File: src/rtl/alu_req_arbiter.sv
// Two-port round-robin front end for the shared combinational ALU.
// Accepts one op at a time, holds operands on the ALU for ALU_WAIT+1 cycles, returns a tagged response.
module alu_req_arbiter #(
    parameter int DATA_W   = 19,
    parameter int OPC_W    = 5,
    parameter int ALU_WAIT = 1
) (
    input  logic              clk,
    input  logic              rst_n,

    input  logic              req0_valid,
    output logic              req0_ready,
    input  logic [OPC_W-1:0]  req0_opcode,
    input  logic [DATA_W-1:0] req0_a,
    input  logic [DATA_W-1:0] req0_b,

    input  logic              req1_valid,
    output logic              req1_ready,
    input  logic [OPC_W-1:0]  req1_opcode,
    input  logic [DATA_W-1:0] req1_a,
    input  logic [DATA_W-1:0] req1_b,

    output logic [OPC_W-1:0]  alu_opcode,
    output logic [DATA_W-1:0] alu_a,
    output logic [DATA_W-1:0] alu_b,
    input  logic [DATA_W-1:0] alu_result,
    input  logic              alu_zero,

    output logic              resp_valid,
    input  logic              resp_ready,
    output logic              resp_id,
    output logic [DATA_W-1:0] resp_result,
    output logic              resp_zero,
    output logic              resp_illegal,
    output logic              resp_divz,
    output logic              busy
);

    localparam logic [3:0]       WAIT_INIT = 4'(ALU_WAIT);
    localparam logic [OPC_W-1:0] OPC_LAST  = OPC_W'(9);
    localparam logic [OPC_W-1:0] OPC_DIV   = OPC_W'(3);

    typedef enum logic [1:0] {
        IDLE,
        EXEC,
        RESP
    } state_t;

    state_t state;
    state_t state_next;

    logic [3:0]        cnt;
    logic              last_grant;
    logic              grant_valid;
    logic              grant_id;
    logic [OPC_W-1:0]  sel_opcode;
    logic [DATA_W-1:0] sel_a;
    logic [DATA_W-1:0] sel_b;

    // Grant is only offered in IDLE; on contention the requester not served last wins.
    always_comb begin
        grant_valid = 1'b0;
        grant_id    = 1'b0;
        if (state == IDLE) begin
            if (req0_valid && req1_valid) begin
                grant_valid = 1'b1;
                grant_id    = ~last_grant;
            end else if (req0_valid) begin
                grant_valid = 1'b1;
                grant_id    = 1'b0;
            end else if (req1_valid) begin
                grant_valid = 1'b1;
                grant_id    = 1'b1;
            end
        end
    end

    always_comb begin
        req0_ready = grant_valid && !grant_id;
        req1_ready = grant_valid &&  grant_id;
        sel_opcode = grant_id ? req1_opcode : req0_opcode;
        sel_a      = grant_id ? req1_a      : req0_a;
        sel_b      = grant_id ? req1_b      : req0_b;
    end

    always_comb begin
        state_next = state;
        case (state)
            IDLE: if (grant_valid)     state_next = EXEC;
            EXEC: if (cnt == 4'd0)     state_next = RESP;
            RESP: if (resp_ready)      state_next = IDLE;
            default:                   state_next = IDLE;
        endcase
    end

    always_comb begin
        resp_valid = (state == RESP);
        busy       = (state != IDLE);
    end

    always_ff @(posedge clk or negedge rst_n) begin
        if (!rst_n) begin
            state <= IDLE;
        end else begin
            state <= state_next;
        end
    end

    always_ff @(posedge clk or negedge rst_n) begin
        if (!rst_n) begin
            cnt          <= '0;
            last_grant   <= 1'b1;
            alu_opcode   <= '0;
            alu_a        <= '0;
            alu_b        <= '0;
            resp_id      <= 1'b0;
            resp_result  <= '0;
            resp_zero    <= 1'b0;
            resp_illegal <= 1'b0;
            resp_divz    <= 1'b0;
        end else begin
            case (state)
                IDLE: begin
                    if (grant_valid) begin
                        alu_opcode   <= sel_opcode;
                        alu_a        <= sel_a;
                        alu_b        <= sel_b;
                        resp_id      <= grant_id;
                        resp_illegal <= (sel_opcode > OPC_LAST);
                        resp_divz    <= (sel_opcode == OPC_DIV) && (sel_b == '0);
                        last_grant   <= grant_id;
                        cnt          <= WAIT_INIT;
                    end
                end
                EXEC: begin
                    if (cnt != 4'd0) begin
                        cnt <= cnt - 4'd1;
                    end else begin
                        resp_result <= alu_result;
                        resp_zero   <= alu_zero;
                    end
                end
                default: ;
            endcase
        end
    end

endmodule

File: config.mk
export PLATFORM = asap7
export DESIGN_NAME = alu_req_arbiter
export DESIGN_NICKNAME = d
export VERILOG_FILES = /design/src/rtl/alu_req_arbiter.sv
export SDC_FILE = /design/constraint.sdc
export NUM_CORES = 1
export LEC_CHECK = 0
export ABC_AREA = 1
export BUFFER_PORTS_ARGS = -buffer_cell BUFx3_ASAP7_75t_R
export CELL_PAD_IN_SITES_DETAIL_PLACEMENT = 1
export CELL_PAD_IN_SITES_GLOBAL_PLACEMENT = 1
export CORE_AREA = 0.5 0.5 13.1 13.3
export CORNER = BC
export DETAILED_ROUTE_END_ITERATION = 6
export DIE_AREA = 0 0 13.6 13.8
export PLACE_DENSITY = 0.86
export SYNTH_ARGS = -nofsm -noshare
export SYNTH_HDL_FRONTEND = slang
export SYNTH_SLANG_ARGS = --single-unit
export TNS_END_PERCENT = 5
File: constraint.sdc
# times in ps, capacitances in fF
create_clock -name clk -period 200 [get_ports clk]
set_input_delay 0 -clock clk [delete_from_list [all_inputs] [get_ports clk]]
set_output_delay 0 -clock clk [all_outputs]
set_load 2 [all_outputs]
==> run summary, run 1 <==
outcome: complete, but fails checks
failing checks: setup timing
DR pass1 iterations: 4
Async SR Flop Fraction: 100%
Die Y: 13.8 µm
first-pass GRT wire length: 3.18 mm
area growth from synthesis to layout: 73.5%
Worst Path Arrival: 241 ps
GRT Total Usage: 13.8%
pwr/cell area: 39900 nW/µm²
clock share of power: 9.2%
highest clock rate: 4850 MHz
DRC violation total after the first TritonRoute iteration: 88
sw frac: 41.6%
Rows: 47
Worst Skew: 2.38 ps
Fill cells: 1360
core area: 159 µm²
Layout Nets: 1093
min cycle time layout: 206 ps
M2 WL: 759 µm
Distinct cells, synth: 24
Post-DP Area: 81.0 µm²
most used cell, CP: OAI21x1
max_cap viols: 0
combinational share of power: 63.1%
hold slack: 2.39 ps
TritonCTS clock tree: done
Synth top area share: 46.8%
layout cell share with drive strength beyond 1: 54.7%
FF/Latch Area: 27.7 µm²
Layout Cells excl Fill: 1081
headroom to the max-slew limit: 53.4%
mean area per synthesized cell: 0.130 µm²
Post-Place Cells: 797
Netlist Area Pre-Place: 59.2 µm²
vias in the first global route: 6121
DRT antenna net count: 0
Initial Utilization: 37.2%
cell count after synthesis: 454
Max Slew Vio Count: 0
via/cell ratio: 6.24
Slew @ Worst Pin: 149 ps
routed wl M3: 1.52 mm
PnR worst setup slack: -6.13 ps
top area cells in the synthesized netlist: DFFASRHQNx1 47%, AO21x1 10%, OAI21x1 8.1%
Detailed Place HPWL: 1.23 mm
Num CTS Buffers: 9
Critical Path RT: 234 ps
DR DRC count: 0
Fin Setup TNS: -8.39 ps
final RePlAce weighted congestion: 0.560
Yosys reg bits: 73
top_reg_cell synth: DFFASRHQNx1
Skew-Pair Late Insertion Delay: 47 ps
static leakage: 53.4 nW
final setup fails: 2
Sw Pwr: 1.70 mW
footprint of the multi-input gates: 25.0 µm²
ANT cells: 0
crit-path cells: INVx1 > AOI21x1 > NAND2x2 > BUFx4f > OAI21x1 > BUFx2 > NAND2x1 > NOR2x1 > NAND3x1 > OAI21x1
Post-Route WL: 2.67 mm
Top Ports: 181
Bufs on Longest Clock Path: 2
pre-CTS setup slack: 2.55 ps
count leader, synth: INVx1
I/O Buffers: 180
clock sink total: 73
Hold Violations, Final: 0
top cells by count, synth: 101 x INVx1, 73 x DFFASRHQNx1, 69 x AO21x1
CP peak stage delay: 48 ps
Die W: 13.6 µm
Startpoint Class: register
die area: 188 µm²
detailed-route via count: 6749
Yosys Warn Count: 1
Worst path slowest cell: DFFASRHQNx1
Internal: 2.39 mW
VDD IR-drop max: 7.76 mV
Routed M4 length: 271 µm
Remaining Overflow, GRT: 0
CTS root buffer: BUFx4
post-route clock period utilization: 103%
kind of critical path: reg -> reg
worst-path fanout max: 12
sequential share of power: 27.7%
largest net degree at the start of global routing: 46
Worst-path clk slew: 19 ps
Routed WL per cell: 2.47 µm
Setup crit end kind: register
final instance area: 103 µm²
cell accounting for the most synthesized area: DFFASRHQNx1
Hold WC Path Type: in -> reg
RSZ-0062 raised after global routing: true
Max H-tree Level: 3
Seq/Total Area, Yosys: 46.8%
[registers in the layout (all words and copies together), names as in the netlist]
name          count
state             2
cnt               4
alu_opcode        5
alu_b            19
alu_a            19
resp_id           1
resp_divz         1
last_grant        1
resp_illegal      1
resp_zero         1
resp_result      19
[layout by cell type, fill, tap and decap left out]
cell type    Yosys  routed
INVx5            0       1
BUFx4f           1       4
INVx4            0       3
NAND3x1          8       8
AOI22x1          1       1
BUFx4            0       9
AND2x2           2       2
INVx1          101     100
OAI21x1         41      41
BUFx8            0       1
OR2x6            0       1
OA21x2          44      44
AOI21x1          2       2
NAND2x1         45      45
BUFx3            6     193
NOR2x2           0       1
TIEHIx1          1      73
INVx2            1       1
NOR3x1           1       1
AND3x1           4       4
AO21x1          69      69
NOR2x1          30      29
NAND2x2          2       2
DFFASRHQNx1     73      73
BUFx12f          0       1
AO32x1           1       1
BUFx6f           1       5
INVx3            1       4
AND2x4           1       1
BUFx2           17     267
[routing by layer]
metal	share of wire [%]	vias up	global-route usage, %
M7	0	-	0
M6	0	0	0
M5	4.5	0	4.56
M4	10	120	3.72
M3	57	584	30.4
M2	28	3652	28.3
M1	-	2393	-
[repair_timing]
item                                    CTS  global route
pin swaps                                 0             1
endpoints found under the hold margin   111            54
setup buffers                             1             0
hold buffers                            165           102
resized for setup                         1            10
endpoints found under the setup margin    2            43
[critical path: cells and delay by family, from the launching register on]
| family | cells | cell delay (ps) |
|---|---|---|
| and+or+nand+nor | 4 | 43 |
| DFF | 1 | 48 |
| AOI/OAI and AO/OA | 3 | 43 |
| buffers and inverters | 3 | 53 |
[cells by family after synthesis]
| family | count (synthesis) | synth area share [%] |
|---|---|---|
| flip-flops | 73 | 46.8 |
| other | 1 | 0.0739 |
| AND/OR/NAND/NOR | 94 | 15.3 |
| buffers and inverters | 128 | 11.1 |
| AO/OA/AOI/OAI | 158 | 26.7 |
[area by class of cell]
type                    instances  area share [%]
clock inverters                 6           0.497
clock buffers                  10            1.07
multi-input cells             252            24.4
well taps                      94            2.67
tie cells                      73            3.11
flip-flops and latches         73            27.0
inverters                     103            4.46
repair buffers                470            36.8
[worst paths after layout]
kind,from,slack (ps),endpoint,cells after the start
worst max-delay path,last_grant$_DFFE_PN1P_,-6,resp_divz$_DFFE_PN0P_,10
max in group asynchronous,rst_n,111,last_grant$_DFFE_PN1P_,5
worst min register to register,alu_opcode[4]$_DFFE_PN0P_,39,alu_opcode[4]$_DFFE_PN0P_,1
min in group asynchronous,rst_n,12,alu_b[2]$_DFFE_PN0P_,6
worst max register to register,last_grant$_DFFE_PN1P_,-6,resp_divz$_DFFE_PN0P_,10
worst min-delay path,resp_ready,2,state[1]$_DFFE_PN0P_,6
[power groups by stage]
stage / clock [mW] / sequential, mW / combinational (mW)
after floorplan: 0 / 1.11 / 1.52
after global placement: 0 / 1.13 / 2.14
after detailed placement: 0 / 1.13 / 2.17
after CTS: 0.369 / 1.12 / 2.38
after global routing: 0.392 / 1.15 / 2.66
final: 0.377 / 1.14 / 2.58
[per-stage QoR]
stage / total power [mW] / utilization [%]
global placement: 3.26 / 50.9
floorplan: 2.64 / -
detailed placement: 3.30 / 50.9
finish: 4.10 / 64.5
global route: 4.20 / 64.5
CTS: 3.87 / 59.6
No activity file was read; power rests on OpenSTA's default activity.
==> run 2: changes to the inputs <==
Settings changed: CORE_AREA 0.5 0.5 13.1 13.3 to 0.5 0.5 14.7 14.9, DIE_AREA 0 0 13.6 13.8 to 0 0 15.2 15.4, PLACE_DENSITY 0.86 to 0.72.
==> run 2 against run 1 <==
Effect of this change: the flow now finishes without violations; final area fell by 0.92%; first-iteration DRC count rose by 6.8%; hold slack lost 1.8 ps; sequential power about the same; count of clock-buffer cells in the layout rose by 5; register-to-register slack better by 9 ps; clock skew is 0.16 ps lower; global-route usage fell by 3.9 points; flip-flop and latch count is the same; cell count decreased by 0.46%; clock power rose by 9.3%; largest power group unchanged.
==> run summary, run 2 (synthesis gave the netlist of run 1 again) <==
Die W: 15.2 µm (+12%)
Startpoint Class: register
area growth from synthesis to layout: 71.9%
M2 WL: 712 µm (-6.2%)
final setup fails: 0 (-2)
Bufs on Longest Clock Path: 2 (unchanged)
Routed M4 length: 196 µm (-28%)
Max Slew Vio Count: 0 (unchanged)
Worst Path Arrival: 231 ps (-10 ps)
most frequent cells in the layout: 256 x BUFx2, 192 x BUFx3, 100 x INVx1
Max Used Layer: M5
I/O Buffers: 180 (unchanged)
Worst-path clk slew: 19 ps (about the same)
static leakage: 52.5 nW (-1.6%)
Max H-tree Level: 3 (unchanged)
final RePlAce weighted congestion: 0.538 (-4.0%)
DRC violation total after the first TritonRoute iteration: 94 (+6.8%)
Top Ports: 181 (unchanged)
Skew-Pair Late Insertion Delay: 46 ps (about the same)
Slew @ Worst Pin: 145 ps (-4.11 ps)
CP peak stage delay: 50 ps (+2 ps)
outcome: finished, final reports clean
top flop regs: alu_a: 19 flops, alu_b: 19 flops, resp_result: 19 flops
detailed-route via count: 6200 (-8.1%)
Buf/Inv on CP: 3 (unchanged)
DR DRC count: 0 (unchanged)
Layout Cells excl Fill: 1076 (-0.46%)
Layout Nets: 1076 (-1.6%)
Die Y: 15.4 µm (+12%)
layout cell share with drive strength beyond 1: 53.8% (-0.90 points)
ANT cells: 0 (unchanged)
vias in the first global route: 5999 (-2.0%)
GRT Total Usage: 9.89% (-3.9 points)
Post-Route WL: 2.16 mm (-19%)
Rows: 53 (+13%)
CTS root buffer: BUFx4
Post-Place Cells: 805 (+1.0%)
Routed WL per cell: 2.01 µm (-19%)
Post-DP Area: 81.1 µm² (+0.14%)
Worst Skew: 2.22 ps (-0.162 ps)
first-pass GRT wire length: 2.97 mm (-6.7%)
TritonCTS clock tree: done
VDD IR-drop max: 7.81 mV (+0.55%)
Worst path slowest cell: DFFASRHQNx1
clock sink total: 73 (unchanged)
max_cap viols: 0 (unchanged)
core area: 202 µm² (+27%)
CP top delay family: flip-flops
Hold Violations, Final: 0 (unchanged)
Remaining Overflow, GRT: 0 (unchanged)
pwr/cell area: 39100 nW/µm² (-2.1%)
most common cell after layout, fill and taps aside: BUFx2
largest net degree at the start of global routing: 41 (-11%)
worst-path fanout max: 24 (+12)
post-route clock period utilization: 98.6% (-4.5 points)
hold slack: 0.635 ps (-1.75 ps)
Critical Path RT: 234 ps (about the same)
DRT antenna net count: 0 (unchanged)
Detailed Place HPWL: 1.24 mm (+0.81%)
routed wl M3: 1.17 mm (-23%)
Num CTS Buffers: 9 (unchanged)
highest clock rate: 5070 MHz (+4.5%)
Fill cells: 1546 (+14%)
Fin Setup TNS: 0 ps (+8.39 ps)
via/cell ratio: 5.76 (-7.7%)
headroom to the max-slew limit: 54.7% (+1.3 points)
Initial Utilization: 29.2% (-8.0 points)
DR pass1 iterations: 6 (+2)
RSZ-0062 raised after global routing: true
kind of critical path: reg -> reg
min cycle time layout: 197 ps (-8.91 ps)
crit-path cells: NAND2x2 > INVx3 > NAND2x2 > BUFx6f > AO21x1 > AO21x1 > BUFx2 > OA21x2
Setup crit end kind: register
die area: 234 µm² (+25%)
Hold WC Path Type: in -> async
final instance area: 102 µm² (-0.92%)
run 2: what timing repair did:
item / 4_1_cts / 5_1_grt
cloned: 0 / 1
hold endpoints to repair: 105 / 48
endpoints found under the setup margin: 5 / 22
hold buffers: 165 / 87
gates resized for setup: 1 / 4
setup buffers: 1 / 1
run 2: cell type report:
class / count / area (µm²) / area share (%)
timing repair buffer: 453 / 36.4 / 35.8
inverter: 103 / 4.58 / 4.50
clock inverter: 1 / 0.0729 / 0.0717
tap: 106 / 3.09 / 3.04
clock buffer: 15 / 1.78 / 1.75
tie: 73 / 3.19 / 3.14
sequential: 73 / 27.7 / 27.2
multi-input combinational: 252 / 24.9 / 24.5
run 2: worst register-to-register path: cells and delay by family, from the launching register on:
kind | cells | stage delay [ps]
buffers and inverters | 3 | 43
and+or+nand+nor | 2 | 32
DFF | 1 | 50
AOI/OAI and AO/OA | 3 | 60
run 2: per-stage QoR:
| stage | setup WS (ps) | util, % | power, mW |
|---|---|---|---|
| after floorplan | 10.0 | - | 2.64 |
| after global placement | 5.11 | 40.1 | 3.26 |
| after detailed placement | 2.86 | 40.1 | 3.30 |
| after CTS | 2.59 | 47.0 | 3.87 |
| after global routing | -1.42 | 50.2 | 4.11 |
| final | 2.78 | 50.2 | 3.98 |
run 2: final timing paths:
kind	slack (ps)	to	startpoint	cells after the start
setup / recovery	3	alu_a[15]$_DFFE_PN0P_	state[1]$_DFFE_PN0P_	8
min in group clk	1	alu_a[5]$_DFFE_PN0P_	req0_a[5]	5
max in group asynchronous	112	last_grant$_DFFE_PN1P_	rst_n	5
setup reg to reg	3	alu_a[15]$_DFFE_PN0P_	state[1]$_DFFE_PN0P_	8
hold / removal	0.6	alu_b[5]$_DFFE_PN0P_	rst_n	5
hold reg to reg	41	cnt[1]$_DFFE_PN0P_	cnt[1]$_DFFE_PN0P_	1
run 2: power breakdown:
part	switching, mW	internal (mW)
sequential	0.151	0.969
combinational	1.21	1.23
clock	0.194	0.218
total	1.56	2.42
run 2: routing by layer:
metal / vias up / global-route usage (%)
M1: 2359 / -
M2: 3327 / 21.6
M3: 404 / 21.0
M4: 110 / 2.68
M5: 0 / 2.87
M6: 0 / 0
M7: - / 0
==> run 3: changes to the inputs <==
Settings changed: CELL_PAD_IN_SITES_DETAIL_PLACEMENT 1 to unset, CELL_PAD_IN_SITES_GLOBAL_PLACEMENT 1 to unset, PLACE_DENSITY 0.72 to 0.59, SLEW_MARGIN set to 10.
==> run 3 against run 2 <==
Effect of this change: clock power about the same; largest power group unchanged; highest routed layer unchanged; sequential share of layout area about the same; utilization up 0.087 points.
==> run summary, run 3 (synthesis gave the netlist of run 1 again) <==
Critical Path RT: 234 ps (about the same)
Die W: 15.2 µm (unchanged)
worst hold start: req1_b[9]
TritonCTS clock tree: done
ANT cells: 0 (unchanged)
final setup fails: 0 (unchanged)
RSZ-0062 raised after global routing: true
Sw Pwr: 1.51 mW (-3.1%)
sw frac: 38.3% (-0.95 points)
clock share of power: 10.5% (about the same)
Worst R2R Path Depth: 8 (unchanged)
first-pass GRT wire length: 2.55 mm (-14%)
Top Ports: 181 (unchanged)
most frequent cells in the layout: 257 x BUFx2, 187 x BUFx3, 101 x INVx1
top flop regs: alu_a: 19 flops, alu_b: 19 flops, resp_result: 19 flops
Hold WC Path Type: in -> reg
Max H-tree Level: 3 (unchanged)
headroom to the max-slew limit: 61.7% (+7.0 points)
Reg-to-Reg End: resp_result[6]$_DFFE_PN0P_
Fill cells: 995 (-36%)
DR pass1 iterations: 3 (-3)
Hold Violations, Final: 0 (unchanged)
hold depth: 8
Layout Nets: 1076 (unchanged)
area growth from synthesis to layout: 72.1%
post-route clock period utilization: 98.1% (-0.50 points)
Max Slew Vio Count: 0 (unchanged)
core area: 202 µm² (unchanged)
max_cap viols: 0 (unchanged)
sequential share of power: 28.3% (about the same)
Fin Setup TNS: 0 ps (unchanged)
vias in the first global route: 5587 (-6.9%)
VDD IR-drop max: 8.39 mV (+7.5%)
die area: 234 µm² (unchanged)
Layout Cells excl Fill: 1076 (unchanged)
min cycle time layout: 196 ps (-1.01 ps)
DRT antenna net count: 0 (unchanged)
final RePlAce weighted congestion: 0.556 (+3.4%)
highest clock rate: 5100 MHz (+0.51%)
worst-path fanout max: 20 (-17%)
worst hold endpoint: resp_divz$_DFFE_PN0P_
Worst Path Arrival: 230 ps (about the same)
I/O Buffers: 180 (unchanged)
pre-CTS setup slack: 3.46 ps (+0.596 ps)
Post-Place Cells: 804 (-0.12%)
Skew-Pair Late Insertion Delay: 46 ps (about the same)
most common cell after layout, fill and taps aside: BUFx2
Crit. Startpoint: state[0]$_DFFE_PN0P_
Bufs on Longest Clock Path: 2 (unchanged)
Die Y: 15.4 µm (unchanged)
Worst-path clk slew: 16 ps (-2 ps)
GRT Total Usage: 8.35% (-1.5 points)
Setup crit end kind: register
via/cell ratio: 5.52 (-4.1%)
Post-Route WL: 1.78 mm (-17%)
Slew @ Worst Pin: 123 ps (-22.5 ps)
Initial Utilization: 29.2% (unchanged)
Startpoint Class: register
pwr/cell area: 38800 nW/µm² (-0.86%)
CTS root buffer: BUFx4
combinational share of power: 61.2% (-0.2 points)
DR DRC count: 0 (unchanged)
reg2reg setup slack: 4 ps (about the same)
Detailed Place HPWL: 1.15 mm (-7.9%)
Internal: 2.44 mW (+0.85%)
outcome: finished, final reports clean
Rows: 53 (unchanged)
static leakage: 52.5 nW (about the same)
Num CTS Buffers: 9 (unchanged)
DRC violation total after the first TritonRoute iteration: 61 (-35%)
Worst Skew: 2.17 ps (-0.0533 ps)
largest net degree at the start of global routing: 35 (-15%)
detailed-route via count: 5943 (-4.1%)
clock sink total: 73 (unchanged)
kind of critical path: reg -> reg
Routed WL per cell: 1.66 µm (-17%)
Final Core Density: 50.3% (+0.087 points)
layout cell share with drive strength beyond 1: 53.7% (-0.10 points)
Remaining Overflow, GRT: 0 (unchanged)
hold slack: 1.26 ps (+0.621 ps)
PnR worst setup slack: 3.78 ps (+1.01 ps)
Reg-to-Reg Start: state[0]$_DFFE_PN0P_
==> run 3: per-layer routing <==
layer / global-route usage, % / wire [µm] / part of all wire, %
M7: 0 / 0 / 0
M6: 0 / 0 / 0
M5: 3.16 / 78 / 4.4
M4: 2.00 / 167 / 9.4
M3: 16.5 / 910 / 51
M2: 19.4 / 627 / 35
==> run 3: final cells by class <==
cell class              count  area (µm²)  share of cell area, %
clock inverters             1      0.0729                 0.0716
clock buffers              15        1.82                   1.79
well taps                 106        3.09                   3.04
tie cells                  73        3.19                   3.14
flip-flops and latches     73        27.7                   27.2
repair buffers            453        36.6                   35.9
multi-input cells         252        24.9                   24.4
inverters                 103        4.56                   4.48
==> run 3: through the flow <==
| stage | power [mW] | instance area, µm² |
|---|---|---|
| 2_1_floorplan | 2.64 | 62.3 |
| 3_3_place_gp | 3.25 | 81.1 |
| 3_5_place_dp | 3.27 | 81.1 |
| 4_1_cts | 3.88 | 95.1 |
| 5_1_grt | 4.09 | 102 |
| 6_report | 3.95 | 102 |
==> run 3: worst max-delay path by stage <==
stage	to	slack (ps)
3_3_place_gp	alu_b[12]$_DFFE_PN0P_	7
3_5_place_dp	alu_b[12]$_DFFE_PN0P_	3
4_1_cts	req1_ready	0.004
2_1_floorplan	alu_b[0]$_DFFE_PN0P_	10
5_1_grt	req1_ready	-5
6_report	resp_result[6]$_DFFE_PN0P_	4
==> run 3: timing repair <==
action | in CTS | in global routing
hold endpoints to repair | 99 | 47
hold buffers | 166 | 89
gates resized for setup | 1 | 5
pin swaps | 0 | 3
endpoints found under the setup margin | 1 | 51
setup buffers | 0 | 1
==> run 3: power by group through the flow <==
stage / sequential [mW] / combinational (mW) / clock, mW
final: 1.12 / 2.42 / 0.414
after detailed placement: 1.13 / 2.14 / 0
after CTS: 1.12 / 2.34 / 0.421
after global routing: 1.13 / 2.52 / 0.435
after global placement: 1.13 / 2.13 / 0
after floorplan: 1.11 / 1.52 / 0
==> run 3: worst max-delay path: stages (launching register included) <==
cell         delay [ps]
DFFASRHQNx1          50
INVx1                14
AND2x2               20
INVx1                13
OR2x2                21
BUFx6f               19
NAND2x1              12
OA21x2               17
BUFx2                12
